<file path="config.mk">
export PLATFORM = asap7
export DESIGN_NAME = serial_fetch_decode
export DESIGN_NICKNAME = d
export VERILOG_FILES = /design/src/rtl/serial_fetch_decode.sv
export SDC_FILE = /design/constraint.sdc
export NUM_CORES = 1
export LEC_CHECK = 0
export BUFFER_PORTS_ARGS = -buffer_cell BUFx3_ASAP7_75t_R
export CORE_MARGIN = 1.5
export CORE_UTILIZATION = 25
export CORNER = TC
export CTS_BUF_LIST = BUFx4_ASAP7_75t_R BUFx8_ASAP7_75t_R
export CTS_CLUSTER_DIAMETER = 20
export DETAILED_ROUTE_END_ITERATION = 10
export GPL_ROUTABILITY_DRIVEN = 0
export PLACE_DENSITY = 0.51
export SETUP_SLACK_MARGIN = 20.0
export SLEW_MARGIN = 20
export SYNTH_ARGS = -nofsm -noshare
export SYNTH_HDL_FRONTEND = slang
export SYNTH_SLANG_ARGS = --single-unit
export TNS_END_PERCENT = 1
</file>
<file path="constraint.sdc">
# times in ps, capacitances in fF
create_clock -name clk -period 416 [get_ports clk]
set_input_delay 41.6 -clock clk [delete_from_list [all_inputs] [get_ports clk]]
set_output_delay 41.6 -clock clk [all_outputs]
set_load 1 [all_outputs]
</file>
<file path="src/rtl/serial_fetch_decode.sv">
// serial_fetch_decode
//   Fetch/decode stage behind the program counter of the serial R-type core.
//   When the PC changes, or on the first pass after reset, the block fetches
//   the instruction word over a req/ack handshake. It latches the word into
//   the instruction register and decodes the R-type fields. It then steps the
//   bit-serial datapath through XLEN LSB-first bit slots.
//
//   Optional build macro: FETCH_TIMEOUT_EN
//   When defined, a fetch watchdog is built. A fetch that gets no ack within
//   TIMEOUT cycles is abandoned, ir is loaded with a NOP, and illegal pulses.
//
// Ports
//   clk, reset      clock; synchronous active-high reset
//   i_pc_in         current PC (byte address)
//   o_mem_req       fetch request, held until acknowledged
//   o_mem_addr      word-aligned fetch address
//   i_mem_ack       memory acknowledge; i_mem_rdata is valid in the same cycle
//   i_mem_rdata     fetched instruction word
//   o_ir            instruction register
//   o_rd/o_rs1/o_rs2, o_funct3, o_funct7, o_is_rtype   decoded fields
//   o_bit_valid     serial slot active
//   o_bit_idx       current serial bit index
//   o_exec_done     one-cycle pulse at the end of a serial pass
//   o_illegal       one-cycle pulse on misaligned PC, non-R-type opcode or timeout
//   o_busy          high whenever the FSM is not idle
//
// state    | meaning
// ---------+---------------------------------------------------------
// S_IDLE   | watching the PC for a change
// S_FETCH  | request outstanding, waiting for ack
// S_DECODE | fields decoded; branch to SHIFT or flag illegal opcode
// S_SHIFT  | stepping bit_idx 0..XLEN-1
// S_DONE   | exec_done pulse, then back to IDLE
module serial_fetch_decode #(
  parameter int XLEN    = 32,
  parameter int TIMEOUT = 16
) (
  input  logic        clk,
  input  logic        reset,
  input  logic [31:0] i_pc_in,
  output logic        o_mem_req,
  output logic [31:0] o_mem_addr,
  input  logic        i_mem_ack,
  input  logic [31:0] i_mem_rdata,
  output logic [31:0] o_ir,
  output logic [4:0]  o_rd,
  output logic [4:0]  o_rs1,
  output logic [4:0]  o_rs2,
  output logic [2:0]  o_funct3,
  output logic [6:0]  o_funct7,
  output logic        o_is_rtype,
  output logic        o_bit_valid,
  output logic [5:0]  o_bit_idx,
  output logic        o_exec_done,
  output logic        o_illegal,
  output logic        o_busy
);

  localparam logic [6:0]  OPC_RTYPE = 7'b0110011;
  localparam logic [31:0] NOP_INSN  = 32'h0000_0013;
  localparam logic [5:0]  LAST_IDX  = 6'(XLEN - 1);

  typedef enum logic [2:0] {
    S_IDLE,
    S_FETCH,
    S_DECODE,
    S_SHIFT,
    S_DONE
  } state_t;

  state_t      r_state;
  state_t      w_next_state;

  logic [31:0] r_pc_last;
  logic        r_primed;
  logic        r_mem_req;
  logic [31:0] r_mem_addr;
  logic [31:0] r_ir;
  logic [4:0]  r_rd;
  logic [4:0]  r_rs1;
  logic [4:0]  r_rs2;
  logic [2:0]  r_funct3;
  logic [6:0]  r_funct7;
  logic        r_is_rtype;
  logic [5:0]  r_bit_idx;
  logic        r_illegal;

  logic        w_trigger;
  logic        w_misaligned;
  logic        w_start_fetch;
  logic        w_ack;
  logic        w_last_bit;
  logic        w_timeout;

  // PC changes while busy are not latched; the comparison is simply repeated
  // once the FSM is back in IDLE, so only the newest PC gets fetched.
  assign w_trigger     = (r_state == S_IDLE) && (!r_primed || (i_pc_in != r_pc_last));
  assign w_misaligned  = (i_pc_in[1:0] != 2'b00);
  assign w_start_fetch = w_trigger && !w_misaligned;
  assign w_ack         = (r_state == S_FETCH) && r_mem_req && i_mem_ack;
  assign w_last_bit    = (r_bit_idx == LAST_IDX);

`ifdef FETCH_TIMEOUT_EN
  localparam int                WAIT_W    = (TIMEOUT > 1) ? $clog2(TIMEOUT) : 1;
  localparam logic [WAIT_W-1:0] WAIT_LOAD = WAIT_W'(TIMEOUT - 1);

  // Down-counter loaded with the cycle count for the first FETCH cycle. The
  // watchdog fires in the FETCH cycle where it reads zero, so the request is
  // high for exactly TIMEOUT cycles. An ack in that same cycle still wins.
  logic [WAIT_W-1:0] r_wait_cnt;

  always_ff @(posedge clk) begin
    if (reset) begin
      r_wait_cnt <= '0;
    end else if (w_start_fetch) begin
      r_wait_cnt <= WAIT_LOAD;
    end else if ((r_state == S_FETCH) && (r_wait_cnt != '0)) begin
      r_wait_cnt <= r_wait_cnt - 1'b1;
    end
  end

  assign w_timeout = (r_state == S_FETCH) && !i_mem_ack && (r_wait_cnt == '0);
`else
  assign w_timeout = 1'b0;
`endif

  always_ff @(posedge clk) begin
    if (reset) begin
      r_state <= S_IDLE;
    end else begin
      r_state <= w_next_state;
    end
  end

  always_comb begin
    w_next_state = r_state;
    case (r_state)
      S_IDLE:   if (w_start_fetch) w_next_state = S_FETCH;
      S_FETCH: begin
        if (w_ack)          w_next_state = S_DECODE;
        else if (w_timeout) w_next_state = S_IDLE;
      end
      S_DECODE: w_next_state = r_is_rtype ? S_SHIFT : S_IDLE;
      S_SHIFT:  if (w_last_bit) w_next_state = S_DONE;
      S_DONE:   w_next_state = S_IDLE;
      default:  w_next_state = S_IDLE;
    endcase
  end

  // Fields are decoded straight from the returning word at the ack edge. This
  // makes them, and an illegal-opcode pulse, visible during the DECODE cycle.
  always_ff @(posedge clk) begin
    if (reset) begin
      r_pc_last  <= '0;
      r_primed   <= 1'b0;
      r_mem_req  <= 1'b0;
      r_mem_addr <= '0;
      r_ir       <= '0;
      r_rd       <= '0;
      r_rs1      <= '0;
      r_rs2      <= '0;
      r_funct3   <= '0;
      r_funct7   <= '0;
      r_is_rtype <= 1'b0;
      r_bit_idx  <= '0;
      r_illegal  <= 1'b0;
    end else begin
      r_illegal <= 1'b0;

      if (w_trigger) begin
        r_pc_last <= i_pc_in;
        r_primed  <= 1'b1;
        if (w_misaligned) begin
          r_illegal <= 1'b1;
        end else begin
          r_mem_req  <= 1'b1;
          r_mem_addr <= {i_pc_in[31:2], 2'b00};
        end
      end

      if (w_ack) begin
        r_mem_req  <= 1'b0;
        r_ir       <= i_mem_rdata;
        r_rd       <= i_mem_rdata[11:7];
        r_funct3   <= i_mem_rdata[14:12];
        r_rs1      <= i_mem_rdata[19:15];
        r_rs2      <= i_mem_rdata[24:20];
        r_funct7   <= i_mem_rdata[31:25];
        r_is_rtype <= (i_mem_rdata[6:0] == OPC_RTYPE);
        r_illegal  <= (i_mem_rdata[6:0] != OPC_RTYPE);
      end

      if (w_timeout) begin
        r_mem_req <= 1'b0;
        r_ir      <= NOP_INSN;
        r_illegal <= 1'b1;
      end

      if (r_state == S_SHIFT) begin
        r_bit_idx <= w_last_bit ? 6'd0 : r_bit_idx + 6'd1;
      end
    end
  end

  assign o_mem_req   = r_mem_req;
  assign o_mem_addr  = r_mem_addr;
  assign o_ir        = r_ir;
  assign o_rd        = r_rd;
  assign o_rs1       = r_rs1;
  assign o_rs2       = r_rs2;
  assign o_funct3    = r_funct3;
  assign o_funct7    = r_funct7;
  assign o_is_rtype  = r_is_rtype;
  assign o_bit_valid = (r_state == S_SHIFT);
  assign o_bit_idx   = r_bit_idx;
  assign o_exec_done = (r_state == S_DONE);
  assign o_illegal   = r_illegal;
  assign o_busy      = (r_state != S_IDLE);

endmodule

</file>
==> results of run 1 <==
-- worst max-delay path: stages (launching register included) --
cell,delay (ps)
DFFHQNx1,70
XNOR2x2,41
OR4x1,42
OR5x1,44
OR4x1,43
NAND2x1,14
BUFx3,49
OA211x2,41
-- layout make-up --
type	count	area [um^2]	share of cell area
tap	132	3.85	0.0383
inverter	113	4.97	0.0495
clock inverter	5	0.467	0.00464
multi-input combinational	335	38.9	0.387
timing repair buffer	236	20.0	0.199
clock buffer	10	1.09	0.0109
tie	2	0.0875	0.000870
sequential	107	31.2	0.310
-- placed cells by master, fill, tap and decap left out, drive strengths merged, types with 11 or more instances in the layout --
| cell type | Yosys | routed |
|---|---|---|
| AND2 | 17 | 17 |
| AND3 | 40 | 40 |
| AOI221 | 29 | 29 |
| BUF | 69 | 246 |
| DFFHQN | 107 | 107 |
| INV | 113 | 118 |
| NAND2 | 40 | 40 |
| NOR2 | 16 | 16 |
| OA211 | 69 | 69 |
| OAI21 | 32 | 32 |
| OR3 | 11 | 11 |
| OR4 | 20 | 20 |
| XNOR2 | 13 | 13 |
-- power breakdown --
part	switching, uW	internal, uW
clock network	110	54.2
registers	17.3	325
logic	65.6	78.8
total	193	458
-- metrics by stage --
step / std cells / util / worst slack (ps) / instance area (um^2) / hold WS (ps)
after floorplan: 626 / - / 82.9 / 80.9 / 39.7
after global placement: 868 / 0.297 / 56.9 / 94.8 / 58.3
after detailed placement: 868 / 0.297 / 55.2 / 94.8 / 58.4
after CTS: 930 / 0.312 / 53.1 / 99.8 / 0.0601
after global routing: 940 / 0.315 / 40.9 / 101 / 0.344
final: 940 / 0.315 / 51.5 / 101 / 4.74
-- state kept, by name, indices dropped and copies added (netlist names) --
name,count
r_primed,1
o_bit_idx,6
o_ir,32
o_illegal,1
r_state,3
o_mem_req,1
o_is_rtype,1
o_mem_addr,30
r_pc_last,32
-- synth_stat cells (3+ instances only) --
| master | count | area, um^2 |
|---|---|---|
| AND4x1 | 7 | 0.714 |
| OAI21x1 | 32 | 3.73 |
| NOR2x1 | 15 | 1.31 |
| OA211x2 | 69 | 8.05 |
| DFFHQNx1 | 107 | 31.2 |
| OA21x2 | 3 | 0.306 |
| OR5x1 | 5 | 0.583 |
| OR2x2 | 5 | 0.437 |
| XOR2x2 | 10 | 1.60 |
| OR4x1 | 19 | 1.94 |
| AOI221x1 | 29 | 5.92 |
| NAND2x1 | 40 | 3.50 |
| BUFx2 | 59 | 4.30 |
| XNOR2x2 | 13 | 2.08 |
| OR3x1 | 10 | 0.875 |
| INVx1 | 113 | 4.94 |
| BUFx3 | 5 | 0.437 |
| BUFx12f | 3 | 0.787 |
| AND3x1 | 40 | 3.50 |
| AO21x1 | 4 | 0.350 |
| NOR3x1 | 5 | 0.802 |
| AND2x2 | 16 | 1.40 |
-- logic make-up after synthesis --
kind of cell              synth area share
AOI/OAI and AO/OA                    0.241
xor gates and xnor gates            0.0456
buffers and inverters                0.133
DFF                                  0.386
other                             0.000541
and+or+nand+nor                      0.194
-- worst min-delay path by stage --
stage / from / end / slack, ps / depth (start not counted)
floorplan: reset / o_mem_addr[31]$_SDFFE_PP0P_ / 40 / 1
global placement: r_primed$_SDFFE_PP0P_ / r_primed$_SDFFE_PP0P_ / 58 / 1
detailed placement: r_primed$_SDFFE_PP0P_ / r_primed$_SDFFE_PP0P_ / 58 / 1
CTS: i_pc_in[21] / r_pc_last[21]$_SDFFE_PP0P_ / 0.06 / 2
global route: i_pc_in[5] / r_pc_last[5]$_SDFFE_PP0P_ / 0.3 / 2
finish: i_pc_in[1] / r_pc_last[1]$_SDFFE_PP0P_ / 5 / 2
-- per-layer routing --
metal | track usage | up-vias | share of wire
M7 | 0 | - | 0
M6 | 0 | 0 | 0
M5 | 0.0212 | 0 | 0.048
M4 | 0.0195 | 106 | 0.069
M3 | 0.108 | 285 | 0.46
M2 | 0.131 | 3334 | 0.43
M1 | - | 2457 | -
==> results.txt, run 1 <==
outcome: completed
synthesis-stage register bit count: 107
fin nets: 871
Worst R2R End: r_pc_last[16]$_SDFFE_PP0P_
slack of the worst reg-to-reg path: 52 ps
clk slew on worst S/H paths: 32 ps
pwr/cell area: 6470 nW/um^2
synth warn: 1
Worst Setup End Kind: flip-flop
total gr overflow: 0
htree depth: 3
largest net degree at the start of global routing: 77
Total GRT Usage: 0.0572
ant diodes: 0
clock sink count: 107
Setup violations, final: 0
fraction of layout cells with a size suffix above 1: 0.463
setup TNS: 0 ps
Fmax achieved: 2740 MHz
setup skew after layout: 6.74 ps
final WL: 2110 um
Primary FF master, synth: DFFHQNx1
Die Area: 440 um^2
reg2reg path depth: 7
CTS Buf Count: 9
M4 wire len: 145 um
fillers: 1472
overall power: 651 uW
Port Buffer Count: 165
RSZ-0062 raised after global routing: false
min cycle time layout: 364 ps
Resized Gates After CTS: 0
Worst-Margin Slew: 151 ps
Final period util: 0.876
clk root buf: BUFx4
Max Cap Violations: 0
Final Hold Viols: 0
Post-Syn Area: 80.9 um^2
die height: 21.0 um
Synth Area per Inst: 0.129 um^2
crit path kind: flip-flop to flip-flop
DRC Markers: 0
VDD IR max: 1.72 mV
Hold Path Class: primary input to flip-flop
CTS tree: built
Worst EP required: 474 ps
post-synth cell types: 34
Core Area: 319 um^2
Worst-Skew Late Latency: 71 ps
Worst Setup SP: r_pc_last[10]$_SDFFE_PP0P_
total number of vias: 6182
LEAKAGE: 0.0944 uW
fraction of registers with async set/reset: 0
post-synthesis instance total: 625
1st-iter DRT viols: 132
Avg Vias per Cell: 6.58
clk buf depth: 2
register area share after synthesis: 0.386
row cnt: 66
ANT nets after route: 0
Synth-to-Final Area Change: 24.3%
Starting Density: 0.253
global-route wire length before repair: 3160 um
vias in the first global route: 5792
CP arrival: 422 ps
DP HPWL: 1530 um
Initial DRT Pass Iterations: 3
WL M3: 962 um
M2 Routed Length: 897 um
critical path peak fanout: 32
RR Startpoint: r_pc_last[10]$_SDFFE_PP0P_
num ports: 168
CP Launch Type: flip-flop
Hold Buf Count CTS: 47
Slew Limit Headroom: 0.527
CP endpoint: r_pc_last[16]$_SDFFE_PP0P_
DR WL/cell: 2.24 um
fin. max-slew vios: 0
die width: 21.0 um
Setup Buffers After CTS: 0
Note: power is estimated with default switching activity, not from simulation.
==> run 2, diff against run 1 <==
PLACE_DENSITY = default   (was 0.51)
==> results.txt, run 2 (synthesis gave the netlist of run 1 again) <==
outcome: completed
multi-input logic area: 38.9 um^2
CP Launch Type: flip-flop
Core Area: 319 um^2
RSZ-0062 raised after global routing: false
Worst EP required: 374 ps
Worst Setup End Kind: primary output
Setup Buffers After CTS: 0
Hold Buf Count CTS: 49
Avg Vias per Cell: 6.73
fillers: 1457
vias in the first global route: 5864
Die Area: 440 um^2
LEAKAGE: 0.0939 uW
Port Buffer Count: 165
global-route wire length before repair: 3110 um
clk slew on worst S/H paths: 35 ps
most frequent cells in the layout: BUFx3, INVx1, DFFHQNx1, OA211x2, BUFx2
Resized Gates After CTS: 0
CP arrival: 343 ps
Synth-to-Final Area Change: 24.1%
clock sink count: 107
placed insts: 864
crit path kind: flip-flop to primary output
htree depth: 3
fin nets: 868
setup skew after layout: 6.92 ps
critical path peak fanout: 20
min cycle time layout: 385 ps
largest net degree at the start of global routing: 68
Worst-Margin Slew: 153 ps
Hold Path Class: primary input to flip-flop
CTS tree: built
register area: 31.2 um^2
num ports: 168
final cell count without fillers: 938
DRC Markers: 0
Final Hold Viols: 0
Slew Limit Headroom: 0.523
clk buf depth: 2
ANT nets after route: 0
fraction of layout cells with a size suffix above 1: 0.462
Setup violations, final: 0
Initial DRT Pass Iterations: 4
clk root buf: BUFx4
DP HPWL: 1520 um
Final period util: 0.925
DR WL/cell: 2.23 um
1st-iter DRT viols: 128
Total GRT Usage: 0.0564
commonest non-fill, non-tap cell in the layout: BUFx3
CTS Buf Count: 9
Fmax achieved: 2600 MHz
total number of vias: 6311
die height: 21.0 um
ant diodes: 0
fin. max-slew vios: 0
final WL: 2090 um
Worst-Skew Late Latency: 72 ps
Starting Density: 0.253
pwr/cell area: 6540 nW/um^2
setup TNS: 0 ps
hold slack: 5.07 ps
Max Cap Violations: 0
die width: 21.0 um
VDD IR max: 1.47 mV
total gr overflow: 0
row cnt: 66
run 2: power breakdown:
part | switching, uW | leakage [uW] | internal, uW | total, uW
clock | 114 | 0.00205 | 56.0 | 170
combinational | 65.8 | 0.0679 | 78.4 | 144
sequential | 17.2 | 0.0239 | 325 | 342
total | 197 | 0.0939 | 459 | 656
run 2: worst paths after layout:
check                              from                          end  slack [ps]  depth (start not counted)
max reg2reg  r_pc_last[18]$_SDFFE_PP0P_  o_mem_addr[10]$_SDFFE_PP0P_          54                          7
min reg2reg     o_is_rtype$_SDFFE_PP0P_      o_is_rtype$_SDFFE_PP0P_          59                          1
min                         i_pc_in[10]   r_pc_last[10]$_SDFFE_PP0P_           5                          2
max             r_state[1]$_SDFFE_PP0P_                       o_busy          31                          4
run 2: final cells by class:
| type | count | share of cell area |
|---|---|---|
| Tie cell | 2 | 0.000872 |
| Timing Repair Buffer | 233 | 0.196 |
| Multi-Input combinational cell | 335 | 0.387 |
| Clock buffer | 10 | 0.0109 |
| Inverter | 113 | 0.0495 |
| Tap cell | 132 | 0.0383 |
| Clock inverter | 6 | 0.00596 |
| Sequential cell | 107 | 0.311 |
run 2: critical path, stage by stage (launching register included):
cell and delay (ps):
DFFHQNx1 78, AND3x1 32, INVx2 54, BUFx3 66, BUFx3 32
run 2: through the flow:
stage	setup slack [ps]	util	instance area [um^2]	power (uW)
6_report	31.1	0.314	100	656
3_5_place_dp	65.5	0.296	94.4	490
2_1_floorplan	82.9	-	80.9	447
4_1_cts	32.5	0.312	99.7	660
5_1_grt	20.0	0.314	100	677
3_3_place_gp	66.3	0.296	94.4	490
run 2: per-layer routing:
metal,wire (um),GRT usage,vias up
M4,169,0.0199,111
M7,0,0,-
M6,0,0,0
M5,98,0.0203,0
M3,942,0.106,347
M2,882,0.130,3401
M1,-,-,2452
==> run 3, diff against run 2 <==
CORE_UTILIZATION = 50   (was 25)
PLACE_DENSITY = 0.77   (was default)
==> results.txt, run 3 (synthesis gave the netlist of run 1 again) <==
commonest non-fill, non-tap cell in the layout: BUFx3
Max Cap Violations: 0
total number of vias: 6186
Total GRT Usage: 0.0903
Avg Vias per Cell: 7.01
clk slew on worst S/H paths: 32 ps
CP Cell Sequence: XNOR2x2, OR4x1, OR5x1, OR4x1, NAND2x1, BUFx3, OA211x2
setup TNS: 0 ps
Setup Buffers After CTS: 0
CP Launch Type: flip-flop
fillers: 811
CP peak stage delay: 70 ps
Hold Path Class: primary input to flip-flop
ant diodes: 0
htree depth: 3
Worst-Skew Late Latency: 68 ps
pwr/cell area: 6670 nW/um^2
total gr overflow: 0
ANT nets after route: 0
outcome: completed
VDD IR max: 2.15 mV
multi-input logic area: 38.9 um^2
Final period util: 0.885
Synth-to-Final Area Change: 21.7%
P_int: 470 uW
clock share of power: 0.264
Setup violations, final: 0
crit path kind: flip-flop to flip-flop
critical path peak fanout: 32
RSZ-0062 raised after global routing: false
CTS Buf Count: 9
reg2reg path depth: 7
CTS tree: built
Switching Share: 0.283
fin nets: 853
die width: 15.7 um
Worst Setup End Kind: flip-flop
RR Startpoint: r_pc_last[10]$_SDFFE_PP0P_
num ports: 168
CP max stage cell: DFFHQNx1
fraction of layout cells with a size suffix above 1: 0.451
sw power: 186 uW
slack of the worst reg-to-reg path: 48 ps
vias in the first global route: 5816
Fmax achieved: 2720 MHz
register area: 31.2 um^2
Port Buffer Count: 165
fin. max-slew vios: 0
DRC Markers: 0
min cycle time layout: 368 ps
pre-CTS setup slack: 61.6 ps
final WL: 1870 um
clk root buf: BUFx4
DR WL/cell: 2.12 um
Worst Setup SP: r_pc_last[10]$_SDFFE_PP0P_
setup skew after layout: 5.84 ps
Worst R2R End: r_pc_last[6]$_SDFFE_PP0P_
global-route wire length before repair: 2910 um
clk buf depth: 2
slack of the critical path: 47.9 ps
LEAKAGE: 0.0930 uW
Core Area: 158 um^2
most frequent cells in the layout: BUFx3, INVx1, DFFHQNx1, OA211x2, BUFx2
Final Hold Viols: 0
clock sink count: 107
fin area: 98.4 um^2
placed cell area: 93.1 um^2
row cnt: 46
Die Area: 247 um^2
sequential power share: 0.522
Initial DRT Pass Iterations: 4
die height: 15.7 um
Worst EP required: 470 ps
DP HPWL: 1370 um
overall power: 656 uW
CP arrival: 422 ps
Worst-Margin Slew: 236 ps
combinational power share: 0.214
most used cell, CP: OR4x1
CP endpoint: r_pc_last[6]$_SDFFE_PP0P_
Slew Limit Headroom: 0.262
1st-iter DRT viols: 133
largest net degree at the start of global routing: 77
Starting Density: 0.513
[run 3: cell types whose count changed in the layout (fill, tap and decap cells not counted)]
cell,change
CKINVDCx6p67,+1
INVx6,-2
INVx2,+1
BUFx8,+2
BUFx2,-14
INVx4,-2
BUFx6f,-1
[run 3: per-stage QoR]
stage,hold slack (ps),utilization,instances
2_1_floorplan,39.7,-,626
3_3_place_gp,57.6,0.591,823
3_5_place_dp,58.1,0.591,823
4_1_cts,0.919,0.619,871
5_1_grt,0.143,0.624,883
6_report,4.12,0.624,883
[run 3: power by group through the flow]
stage / Combinational [uW] / Sequential [uW] / Clock, uW
6_report: 140 / 342 / 173
5_1_grt: 147 / 343 / 184
4_1_cts: 139 / 342 / 175
3_5_place_dp: 133 / 355 / 0
3_3_place_gp: 131 / 355 / 0
2_1_floorplan: 93.5 / 353 / 0
[run 3: timing repair]
item | 4_1_cts | 5_1_grt
gates resized for setup | 0 | 0
endpoints found under the hold margin | 32 | 12
hold buffers | 32 | 12
[run 3: area by class of cell]
| class | count | share of cell area |
|---|---|---|
| inverters | 113 | 0.0505 |
| well taps | 92 | 0.0273 |
| clock buffers | 12 | 0.0147 |
| clock inverters | 4 | 0.00608 |
| tie cells | 2 | 0.000889 |
| repair buffers | 218 | 0.189 |
| multi-input cells | 335 | 0.395 |
| flip-flops and latches | 107 | 0.317 |
[run 3: worst min-delay path by stage]
stage,start,to,cells after the start
6_report,i_pc_in[19],r_pc_last[19]$_SDFFE_PP0P_,2
5_1_grt,i_pc_in[23],r_pc_last[23]$_SDFFE_PP0P_,2
4_1_cts,i_pc_in[17],r_pc_last[17]$_SDFFE_PP0P_,2
3_5_place_dp,r_primed$_SDFFE_PP0P_,r_primed$_SDFFE_PP0P_,1
3_3_place_gp,r_primed$_SDFFE_PP0P_,r_primed$_SDFFE_PP0P_,1
2_1_floorplan,reset,o_mem_addr[31]$_SDFFE_PP0P_,1
[run 3: critical path, delay by kind of cell (launching register included)]
family                    cells  cell delay [ps]
AOI/OAI and AO/OA             1               42
DFF                           1               70
buffers and inverters         1               44
and+or+nand+nor               4              142
xor gates and xnor gates      1               41
[run 3: routing by layer]
metal / vias up / wire, um / global-route usage
M7: - / 0 / 0
M6: 0 / 0 / 0
M5: 2 / 107 / 0.0350
M4: 124 / 155 / 0.0292
M3: 381 / 911 / 0.184
M2: 3257 / 695 / 0.191
M1: 2422 / - / -
